## config.mk

```make
export PLATFORM = ihp-sg13g2
export DESIGN_NAME = timer_multi_core
export DESIGN_NICKNAME = d
export VERILOG_FILES = /design/src/rtl/timer_multi_core.sv
export SDC_FILE = /design/constraint.sdc
export NUM_CORES = 1
export LEC_CHECK = 0
export ABC_CLOCK_PERIOD_IN_PS = 2000
export BUFFER_PORTS_ARGS = -buffer_cell sg13g2_buf_2
export CORE_UTILIZATION = 57
export DETAILED_ROUTE_END_ITERATION = 6
export GPL_TIMING_DRIVEN = 0
export PLACE_DENSITY = 0.85
export SLEW_MARGIN = 20
export SYNTH_ARGS = -nofsm -noshare
export SYNTH_HDL_FRONTEND = slang
export SYNTH_SLANG_ARGS = --single-unit
```

## constraint.sdc

```tcl
create_clock -name clk -period 2 [get_ports clk]
set_clock_uncertainty 0.15 [all_clocks]
set_input_delay 0.1 -clock clk [delete_from_list [all_inputs] [get_ports clk]]
set_output_delay 0.1 -clock clk [all_outputs]
set_load 0.01 [all_outputs]
```

## src/rtl/timer_multi_core.sv

```systemverilog
// timer_multi_core: CHANNELS independent compare timers. Each channel has its
// own prescaler, compare/duty shadow registers, restart-on-trigger, a PWM
// output and a sticky match flag. All channels share one prescale value.
//
// state  | meaning
// -------+-----------------------------------------------------------
// IDLE   | channel stopped, counter and prescaler held at 0
// COUNT  | channel running, counter advances on each prescaler tick
module timer_multi_core #(
  parameter int WIDTH           = 32,
  parameter int CHANNELS        = 4,
  parameter int PRESCALER_WIDTH = 8
) (
  input  logic                       clk,
  input  logic                       rst_n,
  input  logic [CHANNELS-1:0]        trigger,
  input  logic [CHANNELS-1:0]        halt,
  input  logic [CHANNELS-1:0]        single_shot,
  input  logic [CHANNELS*WIDTH-1:0]  compare_value,
  input  logic [CHANNELS*WIDTH-1:0]  pwm_duty,
  input  logic [PRESCALER_WIDTH-1:0] prescale_value,
  input  logic [CHANNELS-1:0]        irq_enable,
  input  logic [CHANNELS-1:0]        irq_clear,
  output logic [CHANNELS-1:0]        active,
  output logic [CHANNELS-1:0]        match_occurred,
  output logic [CHANNELS*WIDTH-1:0]  counter,
  output logic [CHANNELS-1:0]        pwm_out,
  output logic [CHANNELS-1:0]        irq_pending,
  output logic                       irq
);

  typedef enum logic {
    S_IDLE  = 1'b0,
    S_COUNT = 1'b1
  } state_e;

  logic [CHANNELS-1:0] pend_q, pend_d;

  for (genvar g = 0; g < CHANNELS; g++) begin : g_ch
    state_e                     state_q, state_d;
    logic                       mode_q, mode_d;
    logic [WIDTH-1:0]           cnt_q, cnt_d;
    logic [WIDTH-1:0]           cmp_q, cmp_d;
    logic [WIDTH-1:0]           duty_q, duty_d;
    logic [PRESCALER_WIDTH-1:0] pcnt_q, pcnt_d;
    logic                       tick;
    logic                       hit;

    assign tick = (state_q == S_COUNT) && (pcnt_q == prescale_value);
    assign hit  = tick && (cnt_q == cmp_q);

    // A match is suppressed when halt or trigger take priority this cycle.
    assign match_occurred[g]          = hit && !halt[g] && !trigger[g];
    assign active[g]                  = (state_q == S_COUNT);
    assign counter[g*WIDTH +: WIDTH]  = cnt_q;
    assign pwm_out[g]                 = (state_q == S_COUNT) && (cnt_q < duty_q);

    // Next-state logic: halt beats trigger beats match beats plain tick.
    // Halt in IDLE only rewrites values that are already 0 there.
    always_comb begin
      state_d = state_q;
      mode_d  = mode_q;
      cnt_d   = cnt_q;
      cmp_d   = cmp_q;
      duty_d  = duty_q;
      pcnt_d  = pcnt_q;
      if (halt[g]) begin
        state_d = S_IDLE;
        cnt_d   = '0;
        pcnt_d  = '0;
      end else if (trigger[g]) begin
        state_d = S_COUNT;
        mode_d  = single_shot[g];
        cmp_d   = compare_value[g*WIDTH +: WIDTH];
        duty_d  = pwm_duty[g*WIDTH +: WIDTH];
        cnt_d   = '0;
        pcnt_d  = '0;
      end else if (state_q == S_COUNT) begin
        if (tick) begin
          pcnt_d = '0;
          if (hit) begin
            cnt_d = '0;
            if (mode_q) begin
              state_d = S_IDLE;
            end else begin
              cmp_d  = compare_value[g*WIDTH +: WIDTH];
              duty_d = pwm_duty[g*WIDTH +: WIDTH];
            end
          end else begin
            cnt_d = cnt_q + WIDTH'(1);
          end
        end else begin
          // Wraps naturally at 2^PRESCALER_WIDTH if prescale_value was lowered.
          pcnt_d = pcnt_q + PRESCALER_WIDTH'(1);
        end
      end
    end

    // Channel state registers.
    always_ff @(posedge clk or negedge rst_n) begin
      if (!rst_n) begin
        state_q <= S_IDLE;
        mode_q  <= 1'b0;
        cnt_q   <= '0;
        cmp_q   <= '0;
        duty_q  <= '0;
        pcnt_q  <= '0;
      end else begin
        state_q <= state_d;
        mode_q  <= mode_d;
        cnt_q   <= cnt_d;
        cmp_q   <= cmp_d;
        duty_q  <= duty_d;
        pcnt_q  <= pcnt_d;
      end
    end
  end

  // Set wins over a coincident clear so a match is never lost.
  assign pend_d      = match_occurred | (pend_q & ~irq_clear);
  assign irq_pending = pend_q;
  assign irq         = |(pend_q & irq_enable);

  // Sticky match flags.
  always_ff @(posedge clk or negedge rst_n) begin
    if (!rst_n) begin
      pend_q <= '0;
    end else begin
      pend_q <= pend_d;
    end
  end

endmodule

```

# Word level (Yosys, flattened, before mapping)
# Cells that the tools add are included.
dict set report word_totals {
  regBits 428
  inputBits 286
  elab_cells 218
}
dict set report classes {
  add_sub_neg 8
  order_cmp 4
  eq_ne 12
  n_mux 100
  bitwise_logic 8
  n_reduce_logical 61
}
# cell n
set op_table {}
lappend op_table {{two-way mux 32 bit} 60}
lappend op_table {{adder 32 x 1 -> 32 bit (second input constant)} 4}
lappend op_table {{equality test 32 bit} 4}
lappend op_table {{less-than comparator 32 bit} 4}
lappend op_table {{two-way mux 8 bit} 16}
lappend op_table {{adder 8 x 1 -> 8 bit (second input constant)} 4}
lappend op_table {{equality test 8 bit} 4}
lappend op_table {{two-way mux 1 bit} 24}
lappend op_table {{nonzero test 2 bit} 12}
lappend op_table {{nonzero test 3 bit} 8}
lappend op_table {{logical AND 1 bit} 20}
lappend op_table {{AND reduction 5 bit} 4}
lappend op_table {{AND reduction 2 bit} 8}
lappend op_table {{bitwise AND 4 bit} 2}
lappend op_table {{logical NOT 1 bit} 8}
lappend op_table {{!= test 2 bit (second input constant)} 4}
lappend op_table {{inverter 1 bit} 4}
lappend op_table {{inverter 4 bit} 1}
lappend op_table {{bitwise OR 4 bit} 1}
lappend op_table {{OR reduction 4 bit} 1}

# Longest topological paths before layout
# Gate-level depths: netlist of run 1.
dict set report depth {
  depth_word 8
  mapped_depth 12
}

# Least setup slack after synthesis of run 1
# Ideal clock, no wire load.
dict set report synth_timing {
  path_kind {register -> register}
  startpoint {register g_ch[0].cnt_q[13]}
  endpoint {register g_ch[0].duty_q[28]}
  setup_time_ns 0.122
  arrival_ns 1.514
  t_required_ns 1.728
  path_slack_ns 0.215
  path_stages_with_launch 12
  path_buffers 4
  synth_period_minus_slack_ns 1.785
  cell_sequence {dfrbpq_1 -> buf_16 -> xnor2_1 -> nand4_1 -> nor4_2 -> nand3_1 -> buf_4 -> o21ai_1 -> nor2b_2 -> buf_8 -> buf_16 -> mux2_1}
}
dict set report synth_via {
  elab_chain_len 4
}
# element line
set synth_lines {}
lappend synth_lines {{start, declared} 42} ;# logic [WIDTH-1:0] cnt_q, cnt_d;
lappend synth_lines {{start signal, assigned} 111} ;# cnt_q <= cnt_d;
lappend synth_lines {{equality test 32 bit} 50} ;# assign hit = tick && (cnt_q == cmp_q);
lappend synth_lines {{logical AND 1 bit} 50}
lappend synth_lines {{nonzero test 2 bit (no line)} n/a}
lappend synth_lines {{AND reduction 5 bit (no line)} n/a}
lappend synth_lines {{end signal, assigned} 113} ;# duty_q <= duty_d;
lappend synth_lines {{end, declared} 44} ;# logic [WIDTH-1:0] duty_q, duty_d;
# Every way passes these cells.
# A chain may end at the register's enable or synchronous reset.

# Worst setup path in the final report of run 1
dict set report layout_timing {
  startpoint {register g_ch[3].cnt_q[22]}
  endpoint {register g_ch[3].cnt_q[20]}
}
dict set report layout_via {
  elab_chain_len 7
}
# element line
set layout_lines {}
lappend layout_lines {{start, declared} 42}
lappend layout_lines {{start signal, assigned} 111}
lappend layout_lines {{equality test 32 bit} 50}
lappend layout_lines {{logical AND 1 bit} 50}
lappend layout_lines {{two-way mux 32 bit} 81} ;# if (hit) begin
lappend layout_lines {{two-way mux 32 bit} 79} ;# if (tick) begin
lappend layout_lines {{two-way mux 32 bit} 78} ;# end else if (state_q == S_COUNT) begin
lappend layout_lines {{two-way mux 32 bit} 71} ;# end else if (trigger[g]) begin
lappend layout_lines {{two-way mux 32 bit} 67} ;# if (halt[g]) begin
# Every way passes these cells. The select of a mux whose other input is x is not followed.

==> summary by stage, run 1 <==
Global route
The Metal3 usage in global routing is 0.223. The pin count of the biggest net entering global routing is 9. The global-route wire length before repair is 191000 um.

The number of antenna violations at the first check in global routing is 0. The global routing stage identified its most utilized layer as Metal2. For this run, the total global-route usage over all layers was measured as 0.172. Summed over all layers, the global routing overflow is 0. The fraction of Metal2 tracks used by global routing is 0.455. The via count of the first global-routing pass is 22500. In the global route stage, Metal4 resource usage came out at 0.0400.

Critical path
STA puts the critical path data arrival time at 2.42 ns. The worst register-to-register path has a setup slack of -0.38 ns. The data required time of the worst path is 2.04 ns. The slowest cell on the critical path is sg13g2_nor4_2.

The capture instance of the worst register-to-register path is g_ch[3].cnt_q[20]. STA classifies the critical path startpoint as a register. The most numerous cell type found on the critical path is sg13g2_o21ai_1. The critical path goes through buf_8 > xor2_1 > nor4_2 > nand4_1 > buf_1 > buf_2 > buf_2 > o21ai_1 > buf_4 > buf_8 > buf_16 > nor2b_1 > o21ai_1 > o21ai_1. The critical path ends at g_ch[3].cnt_q[20]. The endpoint kind of the worst setup timing path is a register. The depth of the most critical reg-to-reg path is 14. By startpoint and endpoint, the worst setup path is classified as reg -> reg.

The largest driver fanout on the critical path is 8. The worst stage delay on the critical path is 0.24 ns. In this run the critical register-to-register path is launched from g_ch[3].cnt_q[22]. The beginning of the critical path is g_ch[3].cnt_q[22].

Finish
After routing the design area is 59900 um^2. At the end of the flow, the number of nets in the layout was 3669. Compared with the post-synthesis result, the final layout area differs by 38.4%.

The fraction of final layout cells with drive strength greater than 1 is 0.272. The repair_antennas step left the layout with diodes totalling 0.

Power and ir drop
The fraction of power spent switching nets is 0.195. Of the total power, combinational logic draws 0.119. The worst-case IR drop observed on VDD is 7.80 mV.

The share of total power dissipated in the clock network is 0.315. The switching component of the power is 0.00445 W. Internal power comes to 0.0184 W. The part of the power in registers is 0.566.

The power density over cell area is 381 nW/um^2. Summed over all cells, the static leakage comes to 1680 nW.

Routing
Wires add up to 151000 um. Detailed routing placed a total of 54000 um of wire on Metal3. Dividing the detail-routed wire length by the instance count gives 44.7 um. The detailed-route vias per instance is 7.47. The first TritonRoute pass finished after 5 iterations.

In the final routing, the length of wire on Metal2 measures 70700 um. Across all layers, the routed design uses 25300 vias. After detailed routing, the Metal4 layer carries 25900 um of wire.

In the routed design, unresolved DRC markers number 0. The residual antenna-violating net count after detailed routing is 0. The number of design-rule violations left by the first detailed-router iteration is 3181.

Timing
Summed over all failing endpoints, the final setup total negative slack is -43.83 ns. Derived from the worst setup path, the maximum achievable clock frequency is 420 MHz. Setup repair after global routing could not meet its margin everywhere.

The worst path setup slack after routing is -0.383 ns. The count of endpoints failing hold in the final timing report is 0. The clock period minus final worst setup slack is 2.38 ns. The number of max-fanout violations in the final report came to 0. The relative slew slack is 0.858.

The number of pins exceeding their max-slew limit in the final report is 0. The transition time at the pin with the least slew margin is 0.356 ns. Dividing the final minimum period by the clock period gives 1.19. The total setup violations reported at the end of the flow is 318.

Floorplanning
In this run the standard cell core region covers 74900 um^2. The top-level I/O count is 431. From bottom edge to top edge, the die measures 311 um. The well tap count is 0. The initial utilization of the core area, before any placement, comes to 0.579. From left edge to right edge, the die measures 311 um. The standard-cell row count is 72.

The die footprint is 96500 um^2.

Synth
The gate count after technology mapping is 2381. The synthesized netlist contains 36 unique library cells. Of the post-synthesis cell area, the dominant cell type holds 0.484. The biggest area contributor in the post-synthesis netlist is sg13g2_dfrbpq_1. For this run, the register share of the synthesized area comes to 0.484. After synthesis the netlist holds a flip-flop and latch count of 428. The synthesized netlist net count is 2667. Counting instances in the post-synthesis netlist gives the leading cell types as sg13g2_dfrbpq_1 (428), sg13g2_mux2_1 (264), sg13g2_nor2_1 (180), sg13g2_xnor2_1 (156), sg13g2_xor2_1 (149). The number of warnings printed during yosys synthesis is 1. The most frequent cell after synthesis is sg13g2_dfrbpq_1.

The dominant synthesized flop cell is sg13g2_dfrbpq_1. The post-synthesis average cell area is 18.2 um^2. Ranked by total cell area, the synthesized netlist is headed by sg13g2_dfrbpq_1 (48%), sg13g2_mux2_1 (11%), sg13g2_xnor2_1 (5.2%). In this run the cell area of the synthesized design comes to 43300 um^2.

Place
Detailed placement ended at an HPWL of 81700 um. At the end of routability-driven placement, the weighted congestion stood at 0.577. In this run the cell area measured after placement is 48100 um^2.

The count of buffers inserted at the top-level ports is 418.

Clocking
The clock tree from TritonCTS is built. The clock root buffer master is sg13g2_buf_8. After clock tree synthesis, the clock-pin slew on the worst setup and hold paths is 0.03 ns. Clock tree synthesis inserted a total of 63 buffers. The later pin in the worst-skew pair is clocked with a latency of 0.36 ns. CTS saw 428 sinks. In this run the number of H-tree levels came out at 3.

The number of buffers on the longest clock path is 3.

Outcome
The run finished, with violations left. The final reports fail on setup timing.

Min path
The path class of the tightest hold or removal check is in -> reg.

Run
The tool flagged a number of max-cap violations equal to 0.
## state kept, by name, summed over array words and instances (netlist names)
| register | cells |
|---|---|
| g_ch.cmp_q | 128 |
| g_ch.cnt_q | 128 |
| g_ch.duty_q | 128 |
| g_ch.mode_q | 4 |
| g_ch.pcnt_q | 32 |
| g_ch.state_q | 4 |
| irq_pending | 4 |
## final cells by class
cell class                      instances  area, um^2
Sequential cell                       428       21100
Clock inverter                          1        10.9
Inverter                              100         562
Buffer                                199        3500
Multi-Input combinational cell       1588       19200
Clock buffer                           65        2750
Fill cell                            2145       14900
Timing Repair Buffer                 1003       12800
## metal layers
layer / share of wire / vias up
Metal5: 0.0040 / -
Metal4: 0.17 / 98
Metal3: 0.36 / 2649
Metal2: 0.47 / 12200
Metal1: - / 10300
## metrics by stage
stage	power, W	hold WS (ns)	util	setup slack, ns	std cells
floorplan	0.0139	0.0470	-	0.215	2381
global placement	0.0147	0.124	0.629	-3.55	2799
detailed placement	0.0146	0.133	0.642	-1.05	2931
CTS	0.0220	0.00418	0.766	-0.134	3291
global route	0.0232	0.0348	0.800	-0.429	3384
finish	0.0228	0.0349	0.800	-0.383	3384
## worst min-delay path by stage
stage	from	to	depth (start not counted)
floorplan	rst_n	g_ch[0].cmp_q[0]	0
CTS	prescale_value[4]	g_ch[1].cnt_q[0]	5
detailed placement	halt[3]	g_ch[3].state_q	2
finish	prescale_value[4]	g_ch[1].cnt_q[0]	5
global route	prescale_value[4]	g_ch[1].cnt_q[0]	5
global placement	halt[2]	g_ch[2].state_q	2
## layout by cell type (no fill, tap or decap), types with 77 or more instances in the layout
master / netlist / layout
sg13g2_dlygate4sd3_1: 0 / 278
sg13g2_nand2_1: 121 / 118
sg13g2_nand2b_1: 88 / 83
sg13g2_buf_8: 31 / 96
sg13g2_xnor2_1: 156 / 156
sg13g2_nand3_1: 77 / 77
sg13g2_buf_16: 8 / 122
sg13g2_buf_1: 93 / 256
sg13g2_nor2_1: 180 / 172
sg13g2_mux2_1: 264 / 263
sg13g2_o21ai_1: 107 / 107
sg13g2_dfrbpq_1: 428 / 341
sg13g2_xor2_1: 149 / 149
sg13g2_inv_1: 100 / 92
sg13g2_buf_2: 107 / 486
sg13g2_dfrbpq_2: 0 / 87
sg13g2_nand4_1: 90 / 90
## logic make-up after synthesis
kind of cell | Yosys count | share of synthesized area
buffers and inverters | 365 | 0.0846
xor gates and xnor gates | 305 | 0.102
and+or+nand+nor | 795 | 0.167
AOI/OAI and AO/OA | 224 | 0.0511
muxes | 264 | 0.111
DFF | 428 | 0.484
## timing repair
action	CTS	global route
pin swaps	80	111
hold endpoints to repair	293	0
resized for setup	271	253
endpoints found under the setup margin	341	354
hold buffers	282	0
setup buffers	51	126
## critical path, delay by kind of cell (launching register included)
family	cells	cell delay (ns)
xor+xnor	1	0.15
flops	1	0.22
compound gates	3	0.49
buf+inv	7	0.70
simple gates	3	0.50
## power by group through the flow
stage                     Combinational (W)  Sequential (W)  Clock [W]
final                               0.00270          0.0129    0.00719
after global routing                0.00282          0.0130    0.00738
after CTS                           0.00228          0.0128    0.00688
after detailed placement            0.00175          0.0129          0
after global placement              0.00162          0.0131          0
after floorplan                     0.00116          0.0127          0
(Power assumes the default switching activity.)
==> run 2: changes to the inputs <==
Settings changed: CELL_PAD_IN_SITES_DETAIL_PLACEMENT set to 1, CELL_PAD_IN_SITES_GLOBAL_PLACEMENT set to 1, CORE_UTILIZATION 57 to 46.
==> summary by stage, run 2 (synthesized netlist as in run 1, its figures left out) <==
Critical path
The critical path data arrival time is 2.33 ns (-0.09 ns). For this design, the slowest cell found on the critical path is sg13g2_dfrbpq_2. The worst setup path is captured at a register. The data required time of the worst path is 2.02 ns (-0.02 ns). The cell repeated most along the worst path is sg13g2_buf_16. The critical path is of the reg -> reg type. The startpoint class of the critical path is a register.

Broken down by cell family, the worst path's largest delay share belongs to simple AND/OR/NAND/NOR gates. Traced cell by cell, the critical path runs through buf_2 > buf_4 > xnor2_1 > nand4_1 > nor4_2 > nand3_1 > buf_8 > o21ai_1 > nor2b_2 > buf_8 > buf_16 > buf_16 > buf_16 > mux2_1. The sum of buffers and inverters on the critical path was 7 (unchanged). The worst stage delay on the critical path is 0.20 ns (-0.04 ns). The largest driver fanout on the critical path came to 8 (unchanged).

Timing
Setup repair after global routing could not meet its margin everywhere. The worst path setup slack after routing is -0.309 ns (+0.0732 ns). The total setup violations reported at the end of the flow is 292 (-8.2%). The number of max-fanout violations in the final report is 0 (unchanged). The count of endpoints failing hold in the final timing report is 0 (unchanged). The highest clock rate was 433 MHz (+3.2%). The number of pins exceeding their max-slew limit in the final report is 0 (unchanged). The post-route clock period utilization is 1.15 (-0.0366). The clock period minus final worst setup slack is 2.31 ns (-0.0732 ns). The relative slew slack is 0.781 (-0.0774). The transition time at the pin with the least slew margin came to 0.550 ns (+0.194 ns).

Power and ir drop
The largest vdd supply drop came to 9.38 mV (+20%). The power density over cell area came to 384 nW/um^2 (+0.92%). The leakage power summed over all cells is 2240 nW (+34%).

Global route
The global routing usage summed across all routing layers is 0.157 (-0.0158). The via count of the first global-routing pass is 23400 (+3.9%). The pin count of the biggest net entering global routing is 9 (unchanged). The number of antenna violations at the first check in global routing is 2 (+2).

The total overflow reported by the global router is 0 (unchanged). The global-route wire length before repair was 207000 um (+8.3%).

Finish
The growth of design area from synthesis to finish is 39.4%. The top cell types in the final layout, fill and taps aside, are sg13g2_buf_2 (491), sg13g2_dfrbpq_1 (344), sg13g2_dlygate4sd3_1 (276). The number of fill cells is 5384 (+150%). The final instance area came to 60400 um^2 (+0.76%).

Leaving out fill and tap cells, the most frequent cell in the layout is sg13g2_buf_2. The largest registers in the layout are g_ch.cmp_q: 128 flops, g_ch.cnt_q: 128 flops, g_ch.duty_q: 128 flops. The fraction of final layout cells with drive strength greater than 1 was 0.273 (+0.00137). The net count of the finished layout is 3685 (+0.44%). The utilization of the core after routing is 0.652 (-0.149).

Clocking
The number of buffers on the longest clock path was 3 (unchanged). The clock-pin slew on the worst setup and hold paths was 0.03 ns (about the same). TritonCTS built the clock tree. The total clock sinks is 428 (unchanged). The clock latency at the later pin of the worst-skew pair is 0.29 ns (-0.07 ns). In this run the clock root is driven by a sg13g2_buf_16.

The level count of the clock H-tree is 3 (unchanged). The number of buffers created by CTS is 63 (unchanged).

Outcome
The flow ran to the end, but the final reports show violations. The checks that failed: setup timing.

Routing
The detailed-route vias per instance is 7.23 (-3.2%). The post-route Metal2 wirelength came to 82400 um (+17%). The routed length on Metal4 is 18000 um (-30%). The via count was 24600 (-2.7%). The number of design-rule violations left by the first detailed-router iteration is 2555 (-20%). The number of search-and-repair iterations in the first detailed-routing pass was 5 (unchanged). The sum of routed wire length over all layers was 160000 um (+6.0%). The number of DRC violations after detailed routing is 0 (unchanged).

The residual antenna-violating net count after detailed routing is 0 (unchanged). The routed length per instance is 47.1 um (+5.5%). The Metal3 layer wire length in the routed design was 59700 um (+11%).

Floorplanning
The die width is 342 um (+10%). The well tap count is 0 (unchanged). The placeable core region came to 92600 um^2 (+24%).

The standard-cell row count was 80 (+11%). The die footprint is 117000 um^2 (+21%). The initial core utilization is 0.468 (-0.111). The top-level I/O count is 431 (unchanged).

The floorplan die height is 342 um (+10%).

Place
The count of buffers inserted at the top-level ports came to 418 (unchanged). The area after detailed placement is 48100 um^2 (about the same). The detailed placer's ending HPWL is 92900 um (+14%). The placer congestion estimate is 0.590 (+2.2%).

Run
The number of maximum-capacitance constraint violations is 0 (unchanged).

Min path
The path class of the tightest hold or removal check is in -> reg.
==> run 2: cell types whose count changed in the layout (fill, tap and decap cells not counted), sizes merged <==
cell and change:
antennanp +1, buf +18, dlygate4sd3 -2
==> run 2: worst reg2reg max path: cells and delay by family, from the launching register on <==
family                 cells  stage delay, ns
AO/OA/AOI/OAI              1            0.11
XOR/XNOR                   1            0.16
buffers and inverters      7            0.70
flip-flops                 1            0.20
multiplexers               1            0.18
AND/OR/NAND/NOR            4            0.71
==> run 2: through the flow <==
| step | hold WS (ns) | worst slack, ns | cells | setup TNS [ns] | power [W] |
|---|---|---|---|---|---|
| floorplan | 0.0470 | 0.215 | 2381 | 0 | 0.0139 |
| global placement | 0.123 | -3.72 | 2799 | -1549.98 | 0.0147 |
| detailed placement | 0.138 | -0.997 | 2934 | -218.12 | 0.0147 |
| CTS | 0.0462 | -0.113 | 3321 | -12.29 | 0.0226 |
| global route | 0.113 | -0.424 | 3401 | -70.74 | 0.0236 |
| finish | 0.154 | -0.309 | 3401 | -43.40 | 0.0232 |
==> run 2: where the power goes <==
part	switching [W]	internal, W
clock	0.00285	0.00473
combinational	0.00113	0.00156
sequential	0.000494	0.0124
==> run 2: final cells by class <==
| class | count | area, um^2 | share of cell area |
|---|---|---|---|
| diodes | 1 | 5.44 | 0.0000902 |
| inverters | 100 | 548 | 0.00908 |
| clock buffers | 65 | 2950 | 0.0488 |
| repair buffers | 1023 | 13100 | 0.217 |
| plain buffers | 195 | 3480 | 0.0577 |
| flip-flops and latches | 428 | 21100 | 0.350 |
| multi-input cells | 1588 | 19100 | 0.317 |
| clock inverters | 1 | 10.9 | 0.000180 |
==> run 2: worst paths after layout <==
| path | slack [ns] | depth (start not counted) | start | to |
|---|---|---|---|---|
| max in group asynchronous | 0.28 | 7 | rst_n | g_ch[3].cmp_q[0] |
| setup reg to reg | -0.31 | 14 | g_ch[0].cnt_q[25] | g_ch[0].duty_q[29] |
| setup / recovery | -0.31 | 14 | g_ch[0].cnt_q[25] | g_ch[0].duty_q[29] |
| hold reg to reg | 0.16 | 1 | g_ch[3].cnt_q[16] | g_ch[3].cnt_q[16] |
| min in group asynchronous | 0.36 | 3 | rst_n | g_ch[2].duty_q[21] |
| hold / removal | 0.15 | 5 | prescale_value[4] | g_ch[1].cnt_q[0] |
==> run 2: repair_timing <==
action / in CTS / in global routing
hold buffers: 278 / 0
hold endpoints to repair: 273 / 0
setup buffers: 74 / 123
gates resized for setup: 309 / 239
endpoints found under the setup margin: 360 / 382
pin swaps: 84 / 119
==> run 2: layer usage <==
metal / part of all wire / GRT usage / vias to the layer above
Metal2: 0.51 / 0.413 / 12400
Metal1: - / - / 10400
Metal4: 0.11 / 0.0244 / 56
Metal3: 0.37 / 0.211 / 1789
Metal5: 0.0016 / 0 / -
